`src/rtl/dsp_logic_pipe.sv`:
```
// dsp_logic_pipe: elastic pipeline that applies a bitwise logic operation
// to operands a and b. The result is formed in stage 0 and carried
// unchanged through STAGES register stages, with a valid/ready handshake
// on both sides. Define DSP_LOGIC_PATDET_EN to add the registered 'zero'
// flag (result is all-zero) that travels alongside the result.
module dsp_logic_pipe #(
  parameter int WIDTH  = 48,
  parameter int STAGES = 2
) (
  input  logic             clock,
  input  logic             reset,
  input  logic             in_valid,
  output logic             in_ready,
  input  logic [2:0]       op,
  input  logic [WIDTH-1:0] a,
  input  logic [WIDTH-1:0] b,
  output logic             out_valid,
  input  logic             out_ready,
  output logic [WIDTH-1:0] y
`ifdef DSP_LOGIC_PATDET_EN
  ,
  output logic             zero
`endif
);

  // Parameter legality is checked while the design is elaborated.
  if (WIDTH < 1 || WIDTH > 48) begin : g_bad_width
    $error("dsp_logic_pipe: parameter WIDTH=%0d is outside the legal range 1..48", WIDTH);
  end
  if (STAGES < 1 || STAGES > 4) begin : g_bad_stages
    $error("dsp_logic_pipe: parameter STAGES=%0d is outside the legal range 1..4", STAGES);
  end

  typedef enum logic [2:0] {
    OP_AND   = 3'd0,
    OP_OR    = 3'd1,
    OP_XOR   = 3'd2,
    OP_XNOR  = 3'd3,
    OP_NAND  = 3'd4,
    OP_NOR   = 3'd5,
    OP_ANDN  = 3'd6,
    OP_ORN   = 3'd7
  } op_e;

  logic [STAGES-1:0] valid_q;
  logic [WIDTH-1:0]  data_q [STAGES];
  logic [STAGES-1:0] advance;
  logic [STAGES-1:0] load;
  logic [WIDTH-1:0]  result;
  logic              accept;

`ifdef DSP_LOGIC_PATDET_EN
  logic              zero_q [STAGES];
`endif

  // Stage-0 combinational logic unit.
  always_comb begin
    // NOTE: every path assigns result (default first), so no latch is inferred.
    result = '0;
    case (op_e'(op))
      OP_AND:  result = a & b;
      OP_OR:   result = a | b;
      OP_XOR:  result = a ^ b;
      OP_XNOR: result = ~(a ^ b);
      OP_NAND: result = ~(a & b);
      OP_NOR:  result = ~(a | b);
      OP_ANDN: result = a & ~b;
      OP_ORN:  result = a | ~b;
      default: result = '0;
    endcase
  end

  // Ready chain, walked from the output back to the input: a stage may
  // load when it is empty or when its own contents move on this cycle.
  always_comb begin
    advance = '0;
    load    = '0;
    advance[STAGES-1] = out_ready;
    load[STAGES-1]    = !valid_q[STAGES-1] || advance[STAGES-1];
    for (int k = STAGES - 2; k >= 0; k--) begin
      advance[k] = load[k+1];
      load[k]    = !valid_q[k] || advance[k];
    end
  end

  // Handshake outputs; both read 0 while reset is held low.
  assign in_ready  = reset && load[0];
  assign accept    = in_valid && in_ready;
  assign out_valid = reset && valid_q[STAGES-1];
  assign y         = data_q[STAGES-1];

  // Pipeline registers: valid bits follow the load enables, data only
  // moves when a real beat moves so an empty stage keeps its old value.
  always_ff @(posedge clock) begin
    if (!reset) begin
      // NOTE: the data stages are reset too, because y must read 0 after reset.
      valid_q <= '0;
      for (int k = 0; k < STAGES; k++) begin
        data_q[k] <= '0;
      end
    end else begin
      // NOTE: non-blocking assignments let every stage sample its neighbour's old value.
      if (load[0]) begin
        valid_q[0] <= accept;
        if (accept) data_q[0] <= result;
      end
      for (int k = 1; k < STAGES; k++) begin
        if (load[k]) begin
          valid_q[k] <= valid_q[k-1];
          if (valid_q[k-1]) data_q[k] <= data_q[k-1];
        end
      end
    end
  end

`ifdef DSP_LOGIC_PATDET_EN
  // All-zero flag, formed in stage 0 and shifted with the result.
  always_ff @(posedge clock) begin
    if (!reset) begin
      for (int k = 0; k < STAGES; k++) begin
        zero_q[k] <= 1'b0;
      end
    end else begin
      if (load[0] && accept) zero_q[0] <= (result == '0);
      for (int k = 1; k < STAGES; k++) begin
        if (load[k] && valid_q[k-1]) zero_q[k] <= zero_q[k-1];
      end
    end
  end

  assign zero = zero_q[STAGES-1];
`endif

endmodule

```
`config.mk`:
```
export PLATFORM = ihp-sg13g2
export DESIGN_NAME = dsp_logic_pipe
export DESIGN_NICKNAME = d
export VERILOG_FILES = /design/src/rtl/dsp_logic_pipe.sv
export SDC_FILE = /design/constraint.sdc
export NUM_CORES = 1
export LEC_CHECK = 0
export ABC_AREA = 1
export BUFFER_PORTS_ARGS = -buffer_cell sg13g2_buf_2
export CORE_MARGIN = 18
export CORE_UTILIZATION = 61
export CTS_CLUSTER_SIZE = 6
export DETAILED_ROUTE_END_ITERATION = 10
export GPL_ROUTABILITY_DRIVEN = 0
export HOLD_SLACK_MARGIN = 0.12
export PLACE_DENSITY = 0.86
export SKIP_CTS_REPAIR_TIMING = 1
export SLEW_MARGIN = 0
export SYNTH_ARGS = -nofsm -noshare
export SYNTH_HDL_FRONTEND = slang
export SYNTH_SLANG_ARGS = --single-unit
```
`constraint.sdc`:
```
create_clock -name clock -period 2 [get_ports clock]
set_input_delay 0.1 -clock clock [delete_from_list [all_inputs] [get_ports clock]]
set_output_delay 0.1 -clock clock [all_outputs]
set_load 0.02 [all_outputs]
```
`ihp-sg13g2_excerpts/config.mk`:
```
# Some lines of ihp-sg13g2/config.mk
# The design's config.mk overrides what is set with ?=.
export DONT_USE_CELLS += \
sg13g2_lgcp_1 \
sg13g2_sighold \
sg13g2_slgcp_1 \
sg13g2_dfrbp_2
export MIN_ROUTING_LAYER    ?= Metal2
export MAX_ROUTING_LAYER    ?= Metal5
```
`ihp-sg13g2_excerpts/tech.lef`:
```
# Some lines of ihp-sg13g2/lef/sg13g2_tech.lef
LAYER Metal2
  TYPE ROUTING ;
  DIRECTION VERTICAL ;
  PITCH 0.48 ;
  WIDTH 0.20 ;
END Metal2
LAYER Metal3
  TYPE ROUTING ;
  DIRECTION HORIZONTAL ;
  PITCH 0.42 ;
  WIDTH 0.20 ;
END Metal3
LAYER Metal4
  TYPE ROUTING ;
  DIRECTION VERTICAL ;
  PITCH 0.48 ;
  WIDTH 0.20 ;
END Metal4
LAYER Metal5
  TYPE ROUTING ;
  DIRECTION HORIZONTAL ;
  PITCH 0.42 ;
  WIDTH 0.20 ;
END Metal5
# Some lines of ihp-sg13g2/lef/sg13g2_stdcell.lef
SITE CoreSite
  CLASS CORE ;
  SIZE 0.48 BY 3.78 ;
END CoreSite
```
`ihp-sg13g2_excerpts/setRC.tcl`:
```
# Some lines of ihp-sg13g2/setRC.tcl
# Resistance in kohm and capacitance in pF, per um of wire. Final timing uses extracted values instead.
set_layer_rc -layer Metal2 -resistance 2.53519E-03 -capacitance 1.69121E-04
set_layer_rc -layer Metal3 -resistance 1.54329E-03 -capacitance 1.82832E-04
set_layer_rc -layer Metal4 -resistance 6.31424E-04 -capacitance 1.66454E-04
set_layer_rc -layer Metal5 -resistance 6.84051E-04 -capacitance 8.57431E-05
set_wire_rc -signal -resistance 2.07259E-03 -capacitance 1.73072E-04
set_wire_rc -clock -resistance 2.48603E-03 -capacitance 1.44812E-04
```
`ihp-sg13g2_excerpts/cells.lib`:
```
/* An excerpt, not the whole library; the values are those that the flow read. It holds, for a
   selection of cell families, the type with the most total area after synthesis of run 1. It also
   covers part of the worst setup path after layout of run 1. Some of that path's arcs have their
   delay table, in full. Further tables are examples, with their first few index points only. Other
   cells, attributes and tables are omitted. */
/* ihp-sg13g2/lib/sg13g2_stdcell_typ_1p20V_25C.lib */
library (sg13g2_stdcell_typ_1p20V_25C) {
  delay_model : table_lookup;
  capacitive_load_unit (1,pf);
  leakage_power_unit : "1pW";
  time_unit : "1ns";
  voltage_unit : "1V";
  nom_temperature : 25;
  nom_voltage : 1.2;
  operating_conditions (sg13g2_stdcell_typ_1p20V_25C) {
    process : 1;
    temperature : 25;
    voltage : 1.2;
  }
  power_lut_template (POWER_7x7ds1) {
    variable_1 : input_transition_time;
    variable_2 : total_output_net_capacitance;
  }
  lu_table_template (TIMING_DELAY_7x7ds1) {
    variable_1 : input_net_transition;
    variable_2 : total_output_net_capacitance;
  }
  power_lut_template (passive_POWER_7x1ds1) {
    variable_1 : input_transition_time;
  }
  cell (sg13g2_a21oi_1) {
    area : 9.072;
    cell_leakage_power : 114.477;
    pin (Y) {
      direction : "output";
      function : "!((A1*A2)+B1)";
    }
    pin (A1) {
      direction : "input";
      capacitance : 0.00301392;
      rise_capacitance : 0.00298592;
      fall_capacitance : 0.00304192;
    }
    pin (A2) {
      direction : "input";
      capacitance : 0.00304949;
      rise_capacitance : 0.00309582;
      fall_capacitance : 0.00300316;
    }
    pin (B1) {
      direction : "input";
      capacitance : 0.00287829;
      rise_capacitance : 0.0029488;
      fall_capacitance : 0.00280779;
    }
  }
  cell (sg13g2_buf_2) {
    area : 9.072;
    pin (X) {
      direction : "output";
      function : "A";
      timing () {
        related_pin : "A";
        timing_sense : positive_unate;
        timing_type : combinational;
        cell_rise (TIMING_DELAY_7x7ds1) {
          index_1 ("0.0186, 0.0966, 0.174, 0.3294, 0.6408, 1.263, 2.5074");
          index_2 ("0.001, 0.0468, 0.078, 0.1296, 0.216, 0.36, 0.6");
          values ( \
            "0.0560683, 0.126202, 0.169967, 0.241918, 0.362315, 0.562233, 0.895548", \
            "0.0935084, 0.164723, 0.20844, 0.280341, 0.400506, 0.601202, 0.934418", \
            "0.117733, 0.190429, 0.234213, 0.306203, 0.42641, 0.626761, 0.960431", \
            "0.152792, 0.229717, 0.272788, 0.344359, 0.46425, 0.664215, 0.997503", \
            "0.200937, 0.287749, 0.330368, 0.401223, 0.520785, 0.719891, 1.05289", \
            "0.26609, 0.368462, 0.411913, 0.48229, 0.601108, 0.800279, 1.13212", \
            "0.354724, 0.48041, 0.528316, 0.600564, 0.719995, 0.917843, 1.24889" \
          );
        }
      }
    }
    pin (A) {
      direction : "input";
      capacitance : 0.00261926;
      rise_capacitance : 0.002663;
      fall_capacitance : 0.00257552;
    }
  }
  cell (sg13g2_dfrbpq_1) {
    area : 48.9888;
    cell_leakage_power : 510.516;
    pin (Q) {
      direction : "output";
      function : "IQ";
    }
    pin (CLK) {
      direction : "input";
      capacitance : 0.00276968;
      rise_capacitance : 0.00296935;
      fall_capacitance : 0.00253673;
      internal_power () {
        rise_power (passive_POWER_7x1ds1) {
          index_1 ("0.0186, 0.0966, 0.174");
          values ( \
            "0.0110468, 0.0106605, 0.0106869" \
          );
        }
      }
    }
    pin (D) {
      direction : "input";
      capacitance : 0.00141962;
      rise_capacitance : 0.00140953;
      fall_capacitance : 0.00142972;
    }
    pin (RESET_B) {
      direction : "input";
      capacitance : 0.00508666;
      rise_capacitance : 0.00509659;
      fall_capacitance : 0.00507838;
    }
    ff (IQ,IQN) {
      clear : "RESET_B'";
      clocked_on : "CLK";
      next_state : "D";
    }
  }
  cell (sg13g2_nand3_1) {
    area : 9.072;
    cell_leakage_power : 87.1848;
    pin (Y) {
      direction : "output";
      function : "!(A*B*C)";
      timing () {
        related_pin : "C";
        timing_sense : negative_unate;
        timing_type : combinational;
        cell_fall (TIMING_DELAY_7x7ds1) {
          index_1 ("0.0186, 0.0966, 0.174, 0.3294, 0.6408, 1.263, 2.5074");
          index_2 ("0.001, 0.0234, 0.039, 0.0648, 0.108, 0.18, 0.3");
          values ( \
            "0.0571511, 0.192513, 0.285443, 0.439264, 0.696317, 1.12471, 1.839", \
            "0.0828929, 0.223763, 0.317191, 0.471129, 0.728545, 1.15743, 1.87152", \
            "0.099889, 0.250183, 0.344842, 0.499122, 0.756678, 1.18554, 1.8998", \
            "0.123249, 0.295429, 0.395541, 0.55316, 0.811579, 1.24064, 1.95658", \
            "0.153729, 0.37037, 0.482429, 0.65214, 0.919915, 1.35218, 2.06685", \
            "0.191117, 0.4857, 0.621321, 0.817591, 1.11162, 1.56554, 2.29138", \
            "0.248953, 0.650458, 0.832689, 1.07665, 1.42319, 1.93123, 2.70611" \
          );
        }
      }
      internal_power () {
        related_pin : "C";
        rise_power (POWER_7x7ds1) {
          index_1 ("0.0186, 0.0966, 0.174");
          index_2 ("0.001, 0.0234, 0.039");
          values ( \
            "0.00232837, 0.00234017, 0.00230095", \
            "0.00211818, 0.00223454, 0.0022288", \
            "0.00217747, 0.0021787, 0.00221017" \
          );
        }
      }
    }
    pin (A) {
      direction : "input";
      capacitance : 0.00287977;
      rise_capacitance : 0.00291574;
      fall_capacitance : 0.0028438;
    }
    pin (B) {
      direction : "input";
      capacitance : 0.00300949;
      rise_capacitance : 0.00311491;
      fall_capacitance : 0.00290407;
    }
    pin (C) {
      direction : "input";
      capacitance : 0.00297917;
      rise_capacitance : 0.00310025;
      fall_capacitance : 0.00285809;
    }
  }
  cell (sg13g2_o21ai_1) {
    area : 9.072;
    cell_leakage_power : 126.64;
    pin (Y) {
      direction : "output";
      function : "!((A1+A2)*B1)";
    }
    pin (A1) {
      direction : "input";
      capacitance : 0.00337155;
      rise_capacitance : 0.00346418;
      fall_capacitance : 0.00327892;
    }
    pin (A2) {
      direction : "input";
      capacitance : 0.0033406;
      rise_capacitance : 0.00352754;
      fall_capacitance : 0.00315366;
    }
    pin (B1) {
      direction : "input";
      capacitance : 0.00320963;
      rise_capacitance : 0.00329962;
      fall_capacitance : 0.00311964;
    }
  }
}
```
; The excerpt's cells in the synthesized netlist of run 1
[synth_cell_usage]
columns = cell_type, n, total_area_um2
row1 = dfrbpq_1, 98, 4800.9
row2 = nand3_1, 103, 934.4
row3 = o21ai_1, 98, 889.1
row4 = a21oi_1, 96, 870.9
row5 = buf_2, 13, 117.9
row6 = other types (15), 457, 4167.7
row7 = total, 865, 11780.9

; Cell delays on the worst setup path of the routed design of run 1
; With extracted wires. A load is pins plus wire; the timer also models wire resistance, so a delay can differ from the table's value at that load.
[layout_launch]
path_type = input-to-reg
port_arrival_ns = 0.1000
[layout_arcs]
columns = cell_type, arc, edge_in_out, input_wire_delay_ns, input_transition_ns, fanout, load_pF, arc_delay_ns
row1 = buf_2, A->X, rise->rise, 0.0000, 0.0000, 7, 0.0371, 0.1020
row2 = nand3_1, C->Y, rise->fall, 0.0004, 0.0839, 3, 0.0142, 0.1612
row3 = nand2_2, B->Y, fall->rise, 0.0001, 0.1399, 8, 0.0408, 0.1399
row4 = buf_1, A->X, rise->rise, 0.0005, 0.1164, 8, 0.0487, 0.2247
row5 = buf_1, A->X, rise->rise, 0.0014, 0.2032, 7, 0.0362, 0.2120
row6 = a21oi_1, A1->Y, rise->fall, 0.0007, 0.1535, 1, 0.0038, 0.0973
row7 = o21ai_1, B1->Y, fall->rise, 0.0000, 0.0648, 1, 0.0052, 0.0570
row8 = dlygate4sd3_1, A->X, rise->rise, 0.0001, 0.0926, 1, 0.0046, 0.3963
row9 = nand3_1, B->Y, rise->fall, 0.0000, 0.0403, 1, 0.0033, 0.0745
row10 = dlygate4sd3_1, A->X, fall->fall, 0.0000, 0.0606, 1, 0.0079, 0.4061
row11 = nand2_1, A->Y, fall->rise, 0.0001, 0.0506, 1, 0.0069, 0.0505
[layout_capture]
t_arrival_ns = 2.0251
required_time_ns = 2.1735
path_slack_ns = 0.1485

==> impl_metrics.toml, run 1 <==
[finish]
regArea_um2 = 4801
area_delta_synth_final_pct = 32.28
fin_nets = 1311
layout-drive-gt1-share_pct = 25.33
insertedDiodeCount = 0
multi_input_area_um2 = 5075
nFillCells = 721

[drt]
wl_um = 28280
metal3WireLength_um = 10390
drc = 0
routedLengthmetal2_um = 15550
avgRoutedWirePerCell_um = 23.18
vias = 6839
top_layer = "Metal5"
drtAntennaViolNets = 0
vias_per_cell = 5.606
routed-wl-metal4_um = 2304
dr.pass1.iters = 5
drt-initial-drc-count = 615

[setup_path]
critPathLaunchType = "primary input"
required_ns = 2.17
worstSetupEndpointType = "flip-flop"
cp_data_arrival_time_ns = 2.03
critPathKind = "primary input to flip-flop"
startpoint = "op[2]"
cp_max_fo = 8
r2r-start = "valid_q[1]"

[timing]
slew_headroom_pct = 88.41
slew_viol_final = 0
clock_skew_ns = 0.006462
fmax_mhz = 540.1
setup_viol_count_final = 0
min_period_over_period_pct = 92.58
worstMarginPinSlew_ns = 0.2905
finalHoldViolCount = 0
drv_fanout = 1
rsz0062_at_grt = "false"
period_needed_ns = 1.852
fin_tns_setup_ns = 0

[clock_tree]
tritoncts = "done"
cts_num_sinks = 98
cts.clk_slew.worst_paths_ns = 0.03
cts_made_buffers = 17
htree_levels = 4
clock_latency_ns = 0.29
cts-root-buf = "buf_8"
cts_buffer_depth = 2

[synthesis]
seq_area_frac_synth_pct = 40.75
synthCells = 865
yosys_register_bits = 98
ys_warn_count = 1
ys_types = 20
synth_area_per_cell_um2 = 13.62
syn_area_um2 = 11780

[die]
tap_cells = 0
die_y_um = 175.0
core_um2 = 18880
rows = 36
design.die.area_um2 = 30610
boundaryPins = 153
start_util_pct = 62.41
die_w_um = 175.0

[placed_design]
hpwl_um = 19290
port_buffers = 152

[power]
max-vdd-ir-drop_v = 0.009511
combinationalPowerShare_pct = 14.9
swShare_pct = 20.26
power_density_nw_per_um2 = 355.0
power_frac_seq_pct = 52.2
p_sw_uw = 1121
pwr-share-clk_pct = 33.0
p_leak_uw = 0.3406
power_uw = 5532
p_int_uw = 4411

[global_route]
grt_pass1_wl_um = 38400
grt_usage_pct = 10.84
antenna_found_initial = 0
grt_pass1_vias = 5898
grt-ovfl-total = 0
grt_max_degree = 17

[outcome]
outcome = "complete, but fails checks"
violations = "max-fanout violations"

[flow_run]
drv_cap = 0

[min_path]
hold_path_class = "primary input to flip-flop"
min-delay-start = "b[3]"
-- critical path: stages --
cell and delay (ns):
buf_2 0.10, nand3_1 0.16, nand2_2 0.14, buf_1 0.22, buf_1 0.21, a21oi_1 0.10
o21ai_1 0.06, dlygate4sd3_1 0.40, nand3_1 0.07, dlygate4sd3_1 0.41, nand2_1 0.05
-- power by group through the flow --
stage	clock (uW)	combinational [uW]	sequential, uW
final	1820	822	2890
after global routing	1910	905	2900
after CTS	1850	664	2880
after detailed placement	0	660	2910
after global placement	0	643	2900
after floorplan	0	510	2890
-- synthesized netlist by cell type --
library cell	n	area, um^2
inv_1	102	555.2
a21oi_2	1	14.52
a21o_1	1	12.70
buf_8	21	495.3
o21ai_1	98	889.1
nand2_1	115	834.6
inv_2	3	21.77
nand3_1	103	934.4
nor2_1	15	108.9
buf_2	13	117.9
nand3b_1	3	38.10
dfrbpq_1	98	4801
nand2_2	47	511.7
inv_4	3	32.66
buf_1	56	406.4
tiehi	1	7.258
a21oi_1	96	870.9
buf_16	4	181.4
buf_4	6	87.09
nor2_2	79	860.0
-- per-layer routing --
metal	up-vias	GRT usage, %
Metal3	410	14.88
Metal2	3019	30.03
Metal4	4	0.3548
Metal5	-	0
Metal1	3406	-
-- flip-flops by register name, indices dropped and copies added (netlist names) --
| name | cells |
|---|---|
| valid_q | 2 |
| data_q | 96 |
-- through the flow --
step           instance area [um^2]  utilization (%)  setup WS [ns]  instances  hold WS, ns
2_1_floorplan                 12480                -          1.002        962       0.2249
3_3_place_gp                  13170            69.79         0.6399       1092       0.2778
3_5_place_dp                  13170            69.79         0.6123       1092       0.2794
4_1_cts                       14000            74.16         0.6348       1123      0.03345
5_1_grt                       15580            82.55        0.04602       1220       0.1128
6_report                      15580            82.55         0.1485       1220      0.08827
-- cell families (layout without fill, tap and decap cells) --
kind of cell    Yosys count  in the layout  synth area share (%)
simple gates            362            362                 27.91
buf+inv                 208            466                 16.11
compound gates          196            196                 15.17
flops                    98             98                 40.75
other cells               1             98               0.06160
-- path summary, 6_finish.rpt --
check	endpoint	slack, ns	cells after the start
max	data_q[0][14]	0.15	11
min	data_q[0][3]	0.09	5
max reg2reg	data_q[0][24]	0.23	11
min reg2reg	data_q[0][95]	0.29	2
-- layout make-up --
class / instances / area share [%]
timing repair buffer: 327 / 22.85
tie: 98 / 4.564
clock inverter: 14 / 0.4890
sequential: 98 / 30.81
clock buffer: 17 / 4.808
multi-input combinational: 558 / 32.56
inverter: 108 / 3.912
-- cell usage in the layout (no fill, tap or decap), types with 2 or more instances in the layout --
cell             n
dfrbpq_1        98
inv_1          116
inv_4            3
dlygate4sd3_1   97
nand2_2         47
nand3_1        103
buf_16          16
buf_2          157
buf_1           71
buf_8            2
tiehi           98
nor2_1          15
nor2_2          79
nand2_1        115
o21ai_1         98
inv_2            3
a21oi_1         96
nand3b_1         3
No activity file was read; power rests on OpenSTA's default activity.
==> run 2: changes to the inputs <==
Settings changed: ABC_AREA 1 to default, CORE_UTILIZATION 61 to 63, GPL_ROUTABILITY_DRIVEN 0 to default, PLACE_DENSITY 0.86 to 0.85.
==> run 2 against run 1 <==
Net effect:
- the flow still finishes with violations (max-fanout violations)
- worst setup slack better by 0.50 ns
- global-route usage is 0.91 points higher
- register-to-register slack better by 0.45 ns
- maximum frequency is 37% higher
- flip-flop and latch count stayed put
- sequential share of layout area is 2.0 points lower
- critical path depth is 2 lower
- routed wire length is 12% higher
- core utilization is 10 points lower
- sequential power hardly changed
- clock power hardly changed
==> impl_metrics.toml, run 2 <==
[outcome]
outcome = "complete, but fails checks"
violations = "max-fanout violations"

[clock_tree]
cts_made_buffers = 17
cts-root-buf = "buf_8"
cts_buffer_depth = 2
htree_levels = 4
clock_latency_ns = 0.30
cts.clk_slew.worst_paths_ns = 0.03
tritoncts = "done"
cts_num_sinks = 98

[finish]
nFillCells = 1136
insertedDiodeCount = 0
final_common_cell = "buf_2"
top_register = "data_q"
largest_reg_flops = 96
biggestRegsByFlops = "data_q x96, valid_q x2"
area_delta_synth_final_pct = 13.72
fin_nets = 1428
layout-drive-gt1-share_pct = 13.31
final_cell_mix = "buf_2, buf_1, o21ai_1, nand3_1"

[timing]
setup_viol_count_final = 0
fin_tns_setup_ns = 0
clock_skew_ns = 0.003908
drv_fanout = 1
finalWorstSetupSlack_ns = 0.6450
slew_viol_final = 0
rsz0062_at_grt = "false"
slew_headroom_pct = 90.65
min_period_over_period_pct = 67.75
finalHoldViolCount = 0
worstMarginPinSlew_ns = 0.2345
fmax_mhz = 738.0
period_needed_ns = 1.355

[synthesis]
ys_warn_count = 1
yosys_register_bits = 98
ys_types = 27
yosysMostFrequentCell = "buf_1"
synth_top_flop_cell = "dfrbpq_1"
yosys.area.top_type = "dfrbpq_1"
seq_area_frac_synth_pct = 32.76
synth_area_leaders = "dfrbpq_1, o21ai_1, nand3_1"
synth_commonest_cells = "buf_1, o21ai_1, nand3_1, dfrbpq_1, nor3_1"
syn_area_um2 = 14650
synthDominantCellAreaShare_pct = 32.76
synth_area_per_cell_um2 = 13.10
synthCells = 1119

[drt]
vias = 7951
vias_per_cell = 5.947
wl_um = 31540
drc = 0
drt-initial-drc-count = 612
dr.pass1.iters = 5
drtAntennaViolNets = 0
avgRoutedWirePerCell_um = 23.59

[setup_path]
critPathLaunchType = "primary input"
critPathKind = "primary input to flip-flop"
cp_data_arrival_time_ns = 1.52
required_ns = 2.17
cp_max_fo = 8
worstSetupEndpointType = "flip-flop"

[global_route]
grt_pass1_wl_um = 49950
antenna_found_initial = 0
grt_max_degree = 17
grt_usage_pct = 11.75
grt_pass1_vias = 7772
grt-ovfl-total = 0

[die]
design.die.area_um2 = 35540
core_um2 = 23010
die_w_um = 188.5
boundaryPins = 153
tap_cells = 0
die_y_um = 188.5
start_util_pct = 63.70
rows = 40

[flow_run]
drv_cap = 0

[power]
power_density_nw_per_um2 = 329.8
max-vdd-ir-drop_v = 0.03272
p_leak_uw = 0.4908
power_uw = 5496

[min_path]
hold_path_class = "primary input to flip-flop"

[placed_design]
dp_slack_ns = 0.5326
port_buffers = 152
hpwl_um = 24430
place_congestion = 0.5357
==> run 2: cell types whose count changed after synthesis, moves of 50 or more <==
cell / change
nor3_1: +93
and2_1: +92
a21oi_1: -86
nor2_2: -78
nand2_1: -69
buf_1: +57
nand2b_1: +50
==> run 2: layout make-up <==
| class | count | area [um^2] | area share [%] |
|---|---|---|---|
| inverter | 55 | 299.4 | 1.796 |
| sequential | 98 | 4801 | 28.81 |
| timing repair buffer | 270 | 2295 | 13.77 |
| tie | 98 | 711.2 | 4.268 |
| clock inverter | 14 | 76.20 | 0.4573 |
| multi-input combinational | 785 | 7733 | 46.40 |
| clock buffer | 17 | 749.3 | 4.496 |
==> run 2: path summary, 6_finish.rpt <==
check / endpoint / slack, ns / startpoint / cells past startpoint
min: data_q[0][43] / 0.11 / a[43] / 4
max reg2reg: data_q[0][43] / 0.68 / valid_q[0] / 7
min reg2reg: data_q[0][27] / 0.29 / data_q[0][27] / 2
max: data_q[0][43] / 0.65 / out_ready / 9
==> run 2: logic make-up after synthesis <==
family          after synthesis  synth area share, %
simple gates                530                32.94
buf+inv                     235                14.43
other cells                   1              0.04953
xor+xnor                     45                4.458
compound gates              210                15.37
flops                        98                32.76
==> run 2: power breakdown <==
group	internal, uW	switching, uW	total (uW)
sequential	2810	47.0	2860
combinational	337	456	793
clock	1220	627	1850
total	4370	1130	5500
==> run 2: metal layers <==
layer	wire (um)	global-route usage (%)	vias to the layer above
Metal1	-	-	4158
Metal2	16020	30.26	3485
Metal3	13750	17.90	303
Metal4	1743	0.3132	5
Metal5	29	0	-
==> run 2: stage by stage <==
stage	hold WS [ns]	util [%]	instance area, um^2	std cells
6_report	0.1092	72.44	16670	1337
5_1_grt	0.1229	72.44	16670	1337
4_1_cts	-0.009235	72.08	16580	1332
3_5_place_dp	0.2861	68.49	15760	1301
3_3_place_gp	0.2812	68.49	15760	1301
2_1_floorplan	0.2003	-	15360	1216
==> run 2: critical path: stages <==
cell and delay, ns:
dlygate4sd3_1 0.37, buf_2 0.09, nand3b_1 0.14, and2_1 0.13, nand2_2 0.07, buf_1 0.21
buf_1 0.23, nand3_1 0.14, o21ai_1 0.06
==> run 3: changes to the inputs <==
Settings changed: CORE_UTILIZATION 63 to 59, PLACE_DENSITY 0.85 to 0.8.
Clock period 2 ns to 1.4 ns, I/O delays scaled along.
==> run 3 against run 2 <==
Net effect:
- the flow still finishes with violations (max-fanout violations)
- clock skew about the same
- hold slack about the same
- critical path type unchanged
- routed wire length increased by 2.5%
- critical path depth unchanged
- combinational power increased by 55%
- non-clock buffer count increased by 36
- clock power increased by 44%
- die area increased by 5.5%
==> impl_metrics.toml, run 3 (synthesis gave the netlist of run 2 again) <==
[outcome]
outcome = "complete, but fails checks"
violations = "max-fanout violations"

[finish]
final-instance-count-excl-fill = 1373
final_cell_mix = "buf_2, o21ai_1, nand3_1, dfrbpq_1, tiehi"
regArea_um2 = 4801
multi_input_area_um2 = 7733
layout-drive-gt1-share_pct = 15.51
top_register = "data_q"
largest_reg_flops = 96
area_delta_synth_final_pct = 18.91
nFillCells = 1216
final_common_cell = "buf_2"
insertedDiodeCount = 0
utilization_pct = 71.63
biggestRegsByFlops = "data_q x96, valid_q x2"
fin_area_um2 = 17430
fin_nets = 1464

[setup_path]
crit_top_cell = "buf_2"
critPathLaunchType = "primary input"
critPathKind = "primary input to flip-flop"
cp_max_fo = 7
required_ns = 1.59
worstSetupEndpointType = "flip-flop"
timing.critical_path.buf_inv = 4
cp_top_family = "buffers and inverters"
rrSetupSlack_ns = 0.19
critPathMaxStageDelay_ns = 0.36
crit_chain = "dlygate4sd3_1 > buf_2 > nand3b_1 > and3_1 > buf_2 > buf_2 > and2_1 > nand3b_1 > nand2_1"
cp_data_arrival_time_ns = 1.41
cpMaxStageDelayCell = "dlygate4sd3_1"

[power]
p_leak_uw = 0.5392
p_int_uw = 6317
power_density_nw_per_um2 = 457.0
combinationalPowerShare_pct = 15.4
p_sw_uw = 1646
max-vdd-ir-drop_v = 0.01375
power_uw = 7963
power_frac_seq_pct = 51.2
swShare_pct = 20.67
pwr-share-clk_pct = 33.4

[drt]
drc = 0
routed-wl-metal4_um = 1633
avgRoutedWirePerCell_um = 23.55
metal3WireLength_um = 14010
vias_per_cell = 5.902
routedLengthmetal2_um = 16670
drtAntennaViolNets = 0
wl_um = 32340
vias = 8104
dr.pass1.iters = 7
drt-initial-drc-count = 563

[clock_tree]
clock_latency_ns = 0.31
cts_made_buffers = 17
cts-root-buf = "buf_8"
cts_num_sinks = 98
cts_buffer_depth = 2
htree_levels = 4
tritoncts = "done"
cts.clk_slew.worst_paths_ns = 0.03

[timing]
fin_tns_setup_ns = 0
period_needed_ns = 1.223
clock_skew_ns = 0.003750
min_period_over_period_pct = 87.33
rsz0062_at_grt = "false"
worstMarginPinSlew_ns = 0.2739
drv_fanout = 1
slew_viol_final = 0
slew_headroom_pct = 89.08
finalHoldViolCount = 0
setup_viol_count_final = 0
fmax_mhz = 818.0

[global_route]
grt_max_degree = 17
grt_usage_pct = 11.36
grt_pass1_vias = 7831
grt-ovfl-total = 0
antenna_found_initial = 0
grt_pass1_wl_um = 49720

[die]
die_y_um = 193.6
start_util_pct = 60.24
boundaryPins = 153
core_um2 = 24330
design.die.area_um2 = 37480
tap_cells = 0
rows = 41
die_w_um = 193.6

[placed_design]
place_congestion = 0.5445
placed_area_um2 = 16060
port_buffers = 152
hpwl_um = 24630
dpl.cell_count = 1309

[min_path]
hold_path_class = "primary input to flip-flop"

[flow_run]
drv_cap = 0
[run 3: cell count changes in the layout (fill, tap and decap cells not counted)]
| cell | before | now |
|---|---|---|
| dlygate4sd3_1 | 5 | 33 |
| buf_1 | 108 | 81 |
| buf_2 | 156 | 176 |
| buf_8 | 1 | 12 |
| buf_4 | 1 | 5 |
[run 3: cell type report]
cell class | count | share of cell area [%]
sequential | 98 | 27.55
tie | 98 | 4.082
multi-input combinational | 785 | 44.38
inverter | 55 | 1.718
clock buffer | 17 | 4.300
clock inverter | 14 | 0.4373
timing repair buffer | 306 | 17.53
[run 3: per-stage QoR]
step / worst slack, ns / hold slack, ns
after floorplan: 0.4606 / 0.1703
after global placement: 0.2002 / 0.2705
after detailed placement: 0.1798 / 0.2735
after CTS: 0.2023 / -0.05160
after global routing: 0.05510 / 0.1204
final: 0.1774 / 0.1094
[run 3: path summary, 6_finish.rpt]
check           startpoint            end  cells after the start
min                   b[0]   data_q[0][0]                      4
max reg2reg     valid_q[0]  data_q[0][22]                      7
max              out_ready  data_q[0][22]                      9
min reg2reg  data_q[0][42]  data_q[0][42]                      2
[run 3: power by group through the flow]
stage,logic [uW],clock network [uW],registers (uW)
finish,1230,2660,4080
global route,1350,2810,4090
CTS,1160,2690,4080
detailed placement,1150,0,4110
global placement,1120,0,4110
floorplan,872,0,4090
[run 3: worst reg2reg max path, stage by stage (launching register included)]
cell      delay [ns]
dfrbpq_1        0.20
nand3b_1        0.08
and3_1          0.25
buf_2           0.18
buf_2           0.15
and2_1          0.10
nand3b_1        0.09
nand2_1         0.04
[run 3: routing by layer]
metal / part of all wire, % / vias up / GRT usage [%]
Metal1: - / 4232 / -
Metal2: 52 / 3589 / 28.79
Metal3: 43 / 279 / 17.74
Metal4: 5.0 / 4 / 0.04766
Metal5: 0.083 / - / 0
